**src/rtl/sierpinski_row_serializer_if.sv**
```systemverilog
// Bundle of the row input, control strobes and valid/ready serial stream
// between the Sierpinski row serializer and its neighbours.
interface sierpinski_row_serializer_if #(
    parameter int WIDTH = 14
);
    logic [WIDTH-1:0] row_in;
    logic             start;
    logic             abort;
    logic             ser_ready;
    logic             ser_valid;
    logic             ser_data;
    logic             ser_last;
    logic             row_done;
    logic             frame_done;
    logic             busy;
    logic [7:0]       row_count;

    // Driver side: generator/controller plus downstream ready.
    modport master (
        output row_in, start, abort, ser_ready,
        input  ser_valid, ser_data, ser_last, row_done, frame_done, busy, row_count
    );

    // Serializer side.
    modport slave (
        input  row_in, start, abort, ser_ready,
        output ser_valid, ser_data, ser_last, row_done, frame_done, busy, row_count
    );
endinterface

```
**src/rtl/sierpinski_row_serializer.sv**
```systemverilog
// Snapshots the free-running generator row on start (and after each idle gap)
// and shifts it out MSB-first on a valid/ready stream, ROWS rows per frame.
module sierpinski_row_serializer #(
    parameter int WIDTH = 14,
    parameter int ROWS  = 16,
    parameter int GAP   = 2
) (
    input  logic                        clk,
    input  logic                        rst_n,
    sierpinski_row_serializer_if.slave  bus
);
    localparam int                 IDX_W    = $clog2(WIDTH);
    localparam int                 GAP_W    = $clog2(GAP + 1);
    localparam logic [IDX_W-1:0]   LAST_IDX = IDX_W'(WIDTH - 1);
    localparam logic [GAP_W-1:0]   GAP_INIT = GAP_W'(GAP - 1);
    localparam logic [7:0]         ROWS_C   = 8'(ROWS);

    typedef enum logic [1:0] {
        ST_IDLE  = 2'd0,
        ST_SHIFT = 2'd1,
        ST_GAP   = 2'd2,
        ST_DONE  = 2'd3
    } state_t;

    state_t             state_q,     state_d;
    logic [WIDTH-1:0]   shift_q,     shift_d;
    logic [IDX_W-1:0]   bit_idx_q,   bit_idx_d;
    logic [GAP_W-1:0]   gap_cnt_q,   gap_cnt_d;
    logic [7:0]         row_count_q, row_count_d;

    logic               valid_s;
    logic               last_s;
    logic               xfer_s;
    logic [7:0]         row_inc_s;

    assign valid_s   = (state_q == ST_SHIFT);
    assign last_s    = valid_s & (bit_idx_q == LAST_IDX);
    assign xfer_s    = valid_s & bus.ser_ready;
    assign row_inc_s = row_count_q + 8'd1;

    // State and datapath registers; reset discards any row in flight.
    always_ff @(posedge clk or negedge rst_n) begin
        if (!rst_n) begin
            state_q     <= ST_IDLE;
            shift_q     <= {WIDTH{1'b0}};
            bit_idx_q   <= {IDX_W{1'b0}};
            gap_cnt_q   <= {GAP_W{1'b0}};
            row_count_q <= 8'd0;
        end else begin
            state_q     <= state_d;
            shift_q     <= shift_d;
            bit_idx_q   <= bit_idx_d;
            gap_cnt_q   <= gap_cnt_d;
            row_count_q <= row_count_d;
        end
    end

    // Next-state logic: abort beats every other event, including a transfer.
    always_comb begin
        state_d     = state_q;
        shift_d     = shift_q;
        bit_idx_d   = bit_idx_q;
        gap_cnt_d   = gap_cnt_q;
        row_count_d = row_count_q;
        case (state_q)
            ST_IDLE: begin
                if (bus.abort) begin
                    state_d = ST_IDLE;
                end else if (bus.start) begin
                    state_d     = ST_SHIFT;
                    shift_d     = bus.row_in;
                    bit_idx_d   = {IDX_W{1'b0}};
                    row_count_d = 8'd0;
                end else begin
                    state_d = ST_IDLE;
                end
            end
            ST_SHIFT: begin
                if (bus.abort) begin
                    state_d     = ST_IDLE;
                    row_count_d = 8'd0;
                end else if (xfer_s) begin
                    shift_d   = {shift_q[WIDTH-2:0], 1'b0};
                    bit_idx_d = bit_idx_q + {{(IDX_W-1){1'b0}}, 1'b1};
                    if (last_s) begin
                        row_count_d = row_inc_s;
                        if (row_inc_s == ROWS_C) begin
                            state_d = ST_DONE;
                        end else begin
                            state_d   = ST_GAP;
                            gap_cnt_d = GAP_INIT;
                        end
                    end else begin
                        state_d = ST_SHIFT;
                    end
                end else begin
                    state_d = ST_SHIFT;
                end
            end
            ST_GAP: begin
                if (bus.abort) begin
                    state_d     = ST_IDLE;
                    row_count_d = 8'd0;
                end else if (gap_cnt_q == {GAP_W{1'b0}}) begin
                    state_d   = ST_SHIFT;
                    shift_d   = bus.row_in;
                    bit_idx_d = {IDX_W{1'b0}};
                end else begin
                    gap_cnt_d = gap_cnt_q - {{(GAP_W-1){1'b0}}, 1'b1};
                end
            end
            ST_DONE: begin
                if (bus.abort) begin
                    row_count_d = 8'd0;
                end else begin
                    row_count_d = row_count_q;
                end
                state_d = ST_IDLE;
            end
            default: begin
                state_d = ST_IDLE;
            end
        endcase
    end

    assign bus.ser_valid  = valid_s;
    assign bus.ser_data   = valid_s & shift_q[WIDTH-1];
    assign bus.ser_last   = last_s;
    assign bus.row_done   = xfer_s & last_s & ~bus.abort;
    assign bus.frame_done = (state_q == ST_DONE);
    assign bus.busy       = (state_q != ST_IDLE);
    assign bus.row_count  = row_count_q;

endmodule
```
**src/flat_wrapper.sv**
```systemverilog
// flat-port wrapper written by rule: the top's interface ports become plain ports
module sierpinski_row_serializer_flat 
#(
    parameter int WIDTH = 14,
    parameter int ROWS  = 16,
    parameter int GAP   = 2
)
  (clk, rst_n, bus_row_in, bus_start, bus_abort, bus_ser_ready, bus_ser_valid, bus_ser_data, bus_ser_last, bus_row_done, bus_frame_done, bus_busy, bus_row_count);
  sierpinski_row_serializer_if #(.WIDTH(WIDTH)) bus_i ();
  input  logic clk;
  input  logic rst_n;
  input wire logic [$bits(bus_i.row_in)-1:0] bus_row_in;
  input wire logic [$bits(bus_i.start)-1:0] bus_start;
  input wire logic [$bits(bus_i.abort)-1:0] bus_abort;
  input wire logic [$bits(bus_i.ser_ready)-1:0] bus_ser_ready;
  output wire logic [$bits(bus_i.ser_valid)-1:0] bus_ser_valid;
  output wire logic [$bits(bus_i.ser_data)-1:0] bus_ser_data;
  output wire logic [$bits(bus_i.ser_last)-1:0] bus_ser_last;
  output wire logic [$bits(bus_i.row_done)-1:0] bus_row_done;
  output wire logic [$bits(bus_i.frame_done)-1:0] bus_frame_done;
  output wire logic [$bits(bus_i.busy)-1:0] bus_busy;
  output wire logic [$bits(bus_i.row_count)-1:0] bus_row_count;
  assign bus_i.row_in = bus_row_in;
  assign bus_i.start = bus_start;
  assign bus_i.abort = bus_abort;
  assign bus_i.ser_ready = bus_ser_ready;
  assign bus_ser_valid = bus_i.ser_valid;
  assign bus_ser_data = bus_i.ser_data;
  assign bus_ser_last = bus_i.ser_last;
  assign bus_row_done = bus_i.row_done;
  assign bus_frame_done = bus_i.frame_done;
  assign bus_busy = bus_i.busy;
  assign bus_row_count = bus_i.row_count;
  sierpinski_row_serializer #(.WIDTH(WIDTH), .ROWS(ROWS), .GAP(GAP)) u_core (.clk(clk), .rst_n(rst_n), .bus(bus_i));
endmodule
```
**config.mk**
```make
export PLATFORM = asap7
export DESIGN_NAME = sierpinski_row_serializer_flat
export DESIGN_NICKNAME = d
export VERILOG_FILES = /design/src/rtl/sierpinski_row_serializer_if.sv /design/src/rtl/sierpinski_row_serializer.sv /design/src/flat_wrapper.sv
export SDC_FILE = /design/constraint.sdc
export NUM_CORES = 1
export LEC_CHECK = 0
export BUFFER_PORTS_ARGS = -buffer_cell BUFx4_ASAP7_75t_R
export CORE_MARGIN = 1
export CORE_UTILIZATION = 39
export CORNER = TC
export CTS_CLUSTER_SIZE = 30
export DETAILED_ROUTE_END_ITERATION = 8
export PLACE_DENSITY = 0.71
export SYNTH_ARGS = -nofsm -noshare
export SYNTH_HDL_FRONTEND = slang
export SYNTH_SLANG_ARGS = --single-unit
```
**constraint.sdc**
```tcl
# times in ps, capacitances in fF
create_clock -name clk -period 280 [get_ports clk]
set_input_delay 14 -clock clk [delete_from_list [all_inputs] [get_ports clk]]
set_output_delay 14 -clock clk [all_outputs]
set_load 1 [all_outputs]
```
After elaboration in Yosys (flattened, before gate mapping)
Index checks and enable logic that the tools add are counted.
- logic and storage cells: 78
- bits of input ports: 19
- register bits after elaboration: 30
- reductions and logical operators: 9
- add/sub/neg operators: 3
- bitwise logic cells: 6
- multiplexer cells: 37
- equal/unequal tests: 18
- operators with widths (operator ; count):
    $mux W14 ; 6
    $mux W8 ; 6
    $pmux W14 S3 ; 1
    $mux W2 ; 12
    $mux W4 ; 6
    $pmux W8 S3 ; 1
    $ne A2 B2 Y1 const B ; 8
    $reduce_and A7 Y1 ; 2
    $pmux W4 S3 ; 1
    $add A8 B1 Y8 const B ; 1
    $eq A8 B5 Y1 const B ; 1
    $pmux W2 S4 ; 1
    $ne A3 B3 Y1 const B ; 2
    $and A1 B1 Y1 ; 5
    $reduce_and A5 Y1 ; 1
    $add A4 B1 Y4 const B ; 1
    $eq A2 B2 Y1 const B ; 2
    $eq A4 B4 Y1 const B ; 1
    $logic_not A2 Y1 ; 2
    $ne A2 B1 Y1 const B ; 2
    $pmux W2 S2 ; 1
    $reduce_bool A2 Y1 ; 2
    $ne A3 B2 Y1 const B ; 1
    $reduce_bool A3 Y1 ; 1
    5 further kinds ; 6

Longest topological paths before layout
Gate-level depths: netlist (run 1).
- word-level depth: 7
- mapped depth: 7
- gate-level depth less buffers: 6

Worst setup path after synthesis (run 1)
OpenSTA, ideal clock, no wires.
- path kind: register -> register
- start: register u_core.state_q[1]
- end: register u_core.shift_q[10]
- data required time: 256.0 ps
- arrival time: 228.5 ps
- slack: 27.5 ps
- clock period less this slack: 252.5 ps
- stages on the path, launching flop included: 8
- path through: DFFASRHQNx1 > BUFx6f > INVx5 > AND2x4 > AOI221x1 > BUFx6f > OA211x2 > AOI21x1
- word-level cells in the longest chain between the ends: 4
- ends and longest elaborated chain (what ; RTL line ; text):
    start: declaration ; sierpinski_row_serializer.sv:25 ; state_t state_q, state_d;
    start signal: assignment ; sierpinski_row_serializer.sv:50 ; state_q <= state_d;
    $eq A2 B1 Y1 ; sierpinski_row_serializer.sv:36, sierpinski_row_serializer.sv:65 ;
    $and A1 B1 Y1 ; sierpinski_row_serializer.sv:38 ; assign xfer_s = valid_s & bus.ser_ready;
    $ne A2 B2 Y1 (no source line) ; n/a ;
    $reduce_and A7 Y1 (no source line) ; n/a ;
    end signal: assignment ; sierpinski_row_serializer.sv:45 ; shift_q <= {WIDTH{1'b0}};
    end signal: assignment ; sierpinski_row_serializer.sv:51 ; shift_q <= shift_d;
    end: declaration ; sierpinski_row_serializer.sv:26 ; logic [WIDTH-1:0] shift_q, shift_d;
Several ways; a longest one is shown, not always the timed one.
A chain may end at the register's enable or synchronous reset.

Worst setup path in the final report (run 1)
- start: register u_core.state_q[0]
- end: output port bus_ser_data
- word-level cells in the longest chain between the ends: 2
- ends and longest elaborated chain (what ; RTL line ; text):
    $eq A2 B1 Y1 ; sierpinski_row_serializer.sv:36 ; assign valid_s = (state_q == ST_SHIFT);
    $and A1 B1 Y1 ; sierpinski_row_serializer.sv:127 ; assign bus.ser_data = valid_s & shift_q[WIDTH-1];
    end: declaration ; flat_wrapper.sv:17 ; output wire logic [$bits(bus_i.ser_data)-1:0] bus_ser_data;
No other way between the ends.

==> results.sh, run 1 <==
export IMPL_yosysMostFrequentCell="DFFASRHQNx1"
export IMPL_clock_latency_ps=51
export IMPL_wl_um=528
export IMPL_syn_to_final_growth_pct=27.9
export IMPL_cap_violations=0
export IMPL_setup_tns_final_ps=0
export IMPL_seqPwrFrac_pct=41.5
export IMPL_power_switching_w=0.000151
export IMPL_place_ws_ps=22.3
export IMPL_p_clk_share_pct=21.8
export IMPL_firstDrtPassIters=4
export IMPL_r2r_end="u_core.shift_q[7]"
export IMPL_ir_worst_vdd_mv=2.83
export IMPL_grt_start_max_net_pins=31
export IMPL_grt_usage_pct=6.25
export IMPL_clockBufferDepth=2
export IMPL_setup_ws_ps=9.04
export IMPL_vias_per_cell=6.35
export IMPL_initial_core_util_pct=40.3
export IMPL_synth_commonest_cells="DFFASRHQNx1 (30), NAND2x1 (22), AOI21x1 (17)"
export IMPL_setup_viol=0
export IMPL_min_period_ps=271
export IMPL_finalHoldViolCount=0
export IMPL_grt_pass1_wl_um=867
export IMPL_worst_pin_slew_ps=128
export IMPL_nets=282
export IMPL_row_count=30
export IMPL_port_buffers=32
export IMPL_path_clk_slew_ps=29
export IMPL_drc=0
export IMPL_synthTopCellsByArea="DFFASRHQNx1 (42%), AOI21x1 (7.3%), NAND2x1 (7.1%)"
export IMPL_wl_m2_um=196
export IMPL_crit_fanout=19
export IMPL_cts_tree="done"
export IMPL_combPwrFrac_pct=36.7
export IMPL_required_ps=266
export IMPL_netlist_area_leader_share_pct=41.9
export IMPL_async_flop_share_pct=100
export IMPL_timing_rr_start="u_core.state_q[1]"
export IMPL_status="completed"
export IMPL_route_m3_wl_um=265
export IMPL_synth_seq_cells=30
export IMPL_routed_top_layer="M5"
export IMPL_cellPowerDensity_nw_per_um2=12200
export IMPL_drt_iter0_markers=39
export IMPL_die_x_um=10.3
export IMPL_skew_ps=5.24
export IMPL_grt_pass1_vias=1902
export IMPL_switching_share_pct=35.8
export IMPL_rsz0062_at_grt="true"
export IMPL_crit_type="flop to output port"
export IMPL_yosysWarnings=1
export IMPL_postSynthCellCount=187
export IMPL_m4_length_um=32
export IMPL_dp_hpwl_um=402
export IMPL_overflow=0
export IMPL_cts_max_level=2
export IMPL_fin_crit_sh_pct=96.8
export IMPL_fmax_ghz=3.69
export IMPL_synth_main_ff_cell="DFFASRHQNx1"
export IMPL_start_kind="flop"
export IMPL_yosysUniqueCellTypes=37
export IMPL_die_area_um2=107
export IMPL_cts_made_buffers=5
export IMPL_netlist_area_um2=27.1
export IMPL_slew_violations=0
export IMPL_clock_sinks=30
export IMPL_ff2ff_setup_slack_ps=19
export IMPL_synth_largest_area_cell="DFFASRHQNx1"
export IMPL_drive_gt1_share_pct=38.3
export IMPL_diodes=0
export IMPL_ant_nets=0
export IMPL_synth_avg_cell_area_um2=0.145
export IMPL_cts_root_buf="BUFx2"
export IMPL_r2r_cells=7
export IMPL_ys_seq_area_share_pct=41.9
export IMPL_place_congestion=0.542
export IMPL_ioPinCount=33
export IMPL_max_slew_margin_pct=59.9
export IMPL_hold_path_class="input port to flop"
export IMPL_wire_per_inst_um=1.63
export IMPL_chipHeight_um=10.3
export IMPL_end_kind="output port"
export IMPL_p_leak_nw=26.6
export IMPL_vias=2057
export IMPL_critPathArrivalTime_ps=257
export IMPL_core_area_um2=67.4
export IMPL_p_int_w=0.000271
export IMPL_crit_start="u_core.state_q[0]"
export IMPL_setup_worst_path_end="bus_ser_data"
[kinds of logic after synthesis]
group	Yosys count	share of synthesized area, %
other	1	0.161
AND/OR/NAND/NOR	61	22.3
flip-flops	30	41.9
AO/OA/AOI/OAI	65	27.8
buffers and inverters	30	7.89
[cell usage in the layout (no fill, tap or decap), drive strengths merged]
| master | synthesis | final |
|---|---|---|
| NOR3 | 1 | 1 |
| OR3 | 9 | 9 |
| OA21 | 12 | 12 |
| OR4 | 5 | 5 |
| AOI221 | 1 | 1 |
| AO221 | 2 | 2 |
| AOI211 | 1 | 1 |
| AND2 | 3 | 3 |
| OA211 | 16 | 16 |
| AND5 | 3 | 3 |
| NOR2 | 4 | 4 |
| OAI22 | 1 | 1 |
| AO32 | 1 | 1 |
| OR5 | 3 | 3 |
| BUF | 10 | 58 |
| AND4 | 3 | 3 |
| OR2 | 3 | 3 |
| NAND2 | 23 | 23 |
| OAI21 | 4 | 4 |
| DFFASRHQN | 30 | 30 |
| AOI22 | 3 | 3 |
| AO21 | 7 | 7 |
| TIEHI | 1 | 30 |
| AND3 | 4 | 4 |
| INV | 20 | 20 |
| AOI21 | 17 | 17 |
[registers in the layout, summed over array words and instances (netlist names)]
register / count
u_core.shift_q: 14
u_core.bus.row_count: 8
u_core.bit_idx_q: 4
u_core.gap_cnt_q: 2
u_core.state_q: 2
[metal layers]
layer	GRT usage (%)	up-vias
M1	-	793
M2	13.5	1132
M3	12.2	98
M4	1.46	34
M5	3.43	0
M6	0	0
M7	0	-
[power by group through the flow]
stage | clock (W) | combinational [W] | sequential [W]
6_report | 0.0000918 | 0.000155 | 0.000175
5_1_grt | 0.0000968 | 0.000163 | 0.000178
4_1_cts | 0.0000937 | 0.000155 | 0.000175
3_5_place_dp | 0 | 0.000153 | 0.000179
3_3_place_gp | 0 | 0.000152 | 0.000178
2_1_floorplan | 0 | 0.000114 | 0.000179
[cell type report]
class                           instances  area, um^2
Sequential cell                        30        11.4
Clock buffer                            8       0.816
Multi-Input combinational cell        126        13.6
Tie cell                               30        1.31
Inverter                               20        1.01
Fill cell                             377        32.6
Tap cell                               60        1.75
Timing Repair Buffer                   50        4.88
[critical path, stage by stage (launching register included)]
cell and delay, ps:
DFFASRHQNx1 71, INVx3 15, NAND2x1 37, BUFx6f 39, NOR2x1 14, BUFx4 28
[per-stage QoR]
step	hold slack, ps	utilization [%]	total power [W]	cell area (um^2)	cells
after floorplan	-7.16	-	0.000292	28.4	216
after global placement	30.3	49.7	0.000331	33.4	310
after detailed placement	30.7	49.7	0.000332	33.4	310
after CTS	6.66	51.5	0.000424	34.7	324
after global routing	5.35	51.6	0.000438	34.7	324
final	8.63	51.6	0.000422	34.7	324
[what timing repair did]
action,in CTS,in global routing
setup buffers,1,0
setup endpoints to repair,2,2
hold endpoints to repair,32,0
hold buffers,5,0
pin swaps,0,1
gates resized for setup,0,1
[worst min-delay path by stage]
| stage | from | endpoint | slack [ps] | cells past startpoint |
|---|---|---|---|---|
| floorplan | rst_n | u_core.bit_idx_q[0] | -7 | 0 |
| global placement | rst_n | u_core.shift_q[7] | 30 | 1 |
| detailed placement | rst_n | u_core.shift_q[7] | 31 | 1 |
| CTS | bus_row_in[5] | u_core.shift_q[5] | 7 | 4 |
| global route | bus_row_in[6] | u_core.shift_q[6] | 5 | 4 |
| finish | bus_row_in[4] | u_core.shift_q[4] | 9 | 4 |
(Power assumes the default switching activity.)
==> run 2, diff against run 1 <==
--- a/config.mk
+++ b/config.mk
@@ -7,11 +7,11 @@
 export LEC_CHECK = 0
 export BUFFER_PORTS_ARGS = -buffer_cell BUFx4_ASAP7_75t_R
 export CORE_MARGIN = 1
-export CORE_UTILIZATION = 39
+export CORE_UTILIZATION = 57
 export CORNER = TC
 export CTS_CLUSTER_SIZE = 30
 export DETAILED_ROUTE_END_ITERATION = 8
-export PLACE_DENSITY = 0.71
+export PLACE_DENSITY = 0.92
 export SYNTH_ARGS = -nofsm -noshare
 export SYNTH_HDL_FRONTEND = slang
 export SYNTH_SLANG_ARGS = --single-unit
==> run 2 against run 1 <==
Critical path depth stayed put. Clock-buffer cell count unchanged. Worst setup slack got worse by 1.5 ps. Cell count is 3.1% lower. Largest cell class unchanged.
==> results.sh, run 2 (same netlist as run 1, synthesis figures left out) <==
export IMPL_clock_sinks=30
export IMPL_hold_path_class="input port to flop"
export IMPL_chipHeight_um=8.90
export IMPL_route_m3_wl_um=265
export IMPL_nets=282
export IMPL_vias=2144
export IMPL_clock_latency_ps=51
export IMPL_postPlaceCellArea_um2=32.8
export IMPL_most_common_layout_cells="BUFx4 (32), DFFASRHQNx1 (30), TIEHIx1 (30), NAND2x1 (21), AOI21x1 (17)"
export IMPL_cellPowerDensity_nw_per_um2=12200
export IMPL_required_ps=266
export IMPL_firstDrtPassIters=3
export IMPL_grt_pass1_vias=1927
export IMPL_place_congestion=0.537
export IMPL_wl_um=522
export IMPL_drt_iter0_markers=57
export IMPL_cap_violations=0
export IMPL_slew_violations=0
export IMPL_crit_family="flip-flops"
export IMPL_cts_root_buf="BUFx2"
export IMPL_die_x_um=8.90
export IMPL_cts_max_level=2
export IMPL_p_leak_nw=26.9
export IMPL_syn_to_final_growth_pct=27.4
export IMPL_m4_length_um=54
export IMPL_port_buffers=32
export IMPL_grt_start_max_net_pins=31
export IMPL_regMostFlops="u_core.shift_q"
export IMPL_critPathBufInv=3
export IMPL_fmax_ghz=3.67
export IMPL_cts_tree="done"
export IMPL_drc=0
export IMPL_ir_worst_vdd_mv=3.04
export IMPL_skew_ps=5.14
export IMPL_fin_area_um2=34.6
export IMPL_crit_type="flop to output port"
export IMPL_drive_gt1_share_pct=38.3
export IMPL_ioPinCount=33
export IMPL_fin_util_pct=74.7
export IMPL_diodes=0
export IMPL_start_kind="flop"
export IMPL_cts_made_buffers=5
export IMPL_overflow=0
export IMPL_dp_hpwl_um=384
export IMPL_min_period_ps=272
export IMPL_whs_ps=8.56
export IMPL_crit_fanout=8
export IMPL_die_area_um2=79.2
export IMPL_core_area_um2=46.3
export IMPL_largest_reg_flops=14
export IMPL_fin_crit_sh_pct=97.3
export IMPL_wl_m2_um=178
export IMPL_ant_nets=0
export IMPL_cp_slowest_stage_delay_ps=83
export IMPL_row_count=25
export IMPL_critPathSlowestCell="DFFASRHQNx1"
export IMPL_finalHoldViolCount=0
export IMPL_clockBufferDepth=2
export IMPL_initial_core_util_pct=58.6
export IMPL_setup_viol=0
export IMPL_wire_per_inst_um=1.66
export IMPL_path_clk_slew_ps=30
export IMPL_grt_usage_pct=8.55
export IMPL_worst_pin_slew_ps=128
export IMPL_end_kind="output port"
export IMPL_crit_chain="INVx3 -> AND5x2 -> NAND2x2 -> INVx2 -> BUFx4"
export IMPL_critPathArrivalTime_ps=258
export IMPL_layout_commonest_cell="BUFx4"
export IMPL_vias_per_cell=6.83
export IMPL_rsz0062_at_grt="true"
export IMPL_max_slew_margin_pct=59.9
export IMPL_status="completed"
export IMPL_power_total_w=0.000424
export IMPL_grt_pass1_wl_um=849
[run 2: worst paths after layout]
check	startpoint	endpoint	cells past startpoint	slack, ps
setup reg to reg	u_core.state_q[0]	u_core.shift_q[9]	6	10
min in group asynchronous	rst_n	u_core.state_q[0]	3	19
max in group asynchronous	rst_n	u_core.shift_q[12]	3	231
hold reg to reg	u_core.shift_q[7]	u_core.shift_q[7]	1	55
hold / removal	bus_row_in[12]	u_core.shift_q[12]	4	9
setup / recovery	u_core.state_q[0]	bus_row_done	5	8
[run 2: worst min-delay path, stage by stage]
cell and delay (ps):
BUFx4 22, NAND2x1 11, OA211x2 23, AOI21x1 8
[run 2: area by class of cell]
class / instances / area (um^2)
Multi-Input combinational cell: 126 / 13.6
Fill cell: 208 / 11.7
Sequential cell: 30 / 11.4
Timing Repair Buffer: 50 / 5.00
Tap cell: 50 / 1.46
Tie cell: 30 / 1.31
Inverter: 20 / 0.991
Clock buffer: 8 / 0.816
[run 2: metal layers]
metal | vias to the layer above | share of wire (%) | GRT usage [%]
M1 | 793 | - | -
M2 | 1166 | 34 | 18.9
M3 | 154 | 51 | 16.8
M4 | 31 | 10 | 2.38
M5 | 0 | 4.4 | 3.82
M6 | 0 | 0 | 0
M7 | - | 0 | 0
[run 2: power by group]
group / switching (W) / total (W) / internal (W)
logic: 0.0000807 / 0.000157 / 0.0000762
clock network: 0.0000423 / 0.0000906 / 0.0000483
registers: 0.0000288 / 0.000176 / 0.000147
total: 0.000152 / 0.000424 / 0.000272
[run 2: what timing repair did]
action / 4_1_cts / 5_1_grt
cloned: 0 / 0
resized for setup: 1 / 1
endpoints found under the setup margin: 2 / 2
pin swaps: 0 / 2
setup buffers: 3 / 2
endpoints found under the hold margin: 32 / 0
hold buffers: 5 / 0
[run 2: stage by stage]
stage | cells | TNS, ps | setup WS [ps]
2_1_floorplan | 216 | 0 | 27.5
3_3_place_gp | 296 | 0 | 14.8
3_5_place_dp | 296 | 0 | 9.96
4_1_cts | 312 | 0 | 0.778
5_1_grt | 314 | -1.49 | -1.49
6_report | 314 | 0 | 7.52
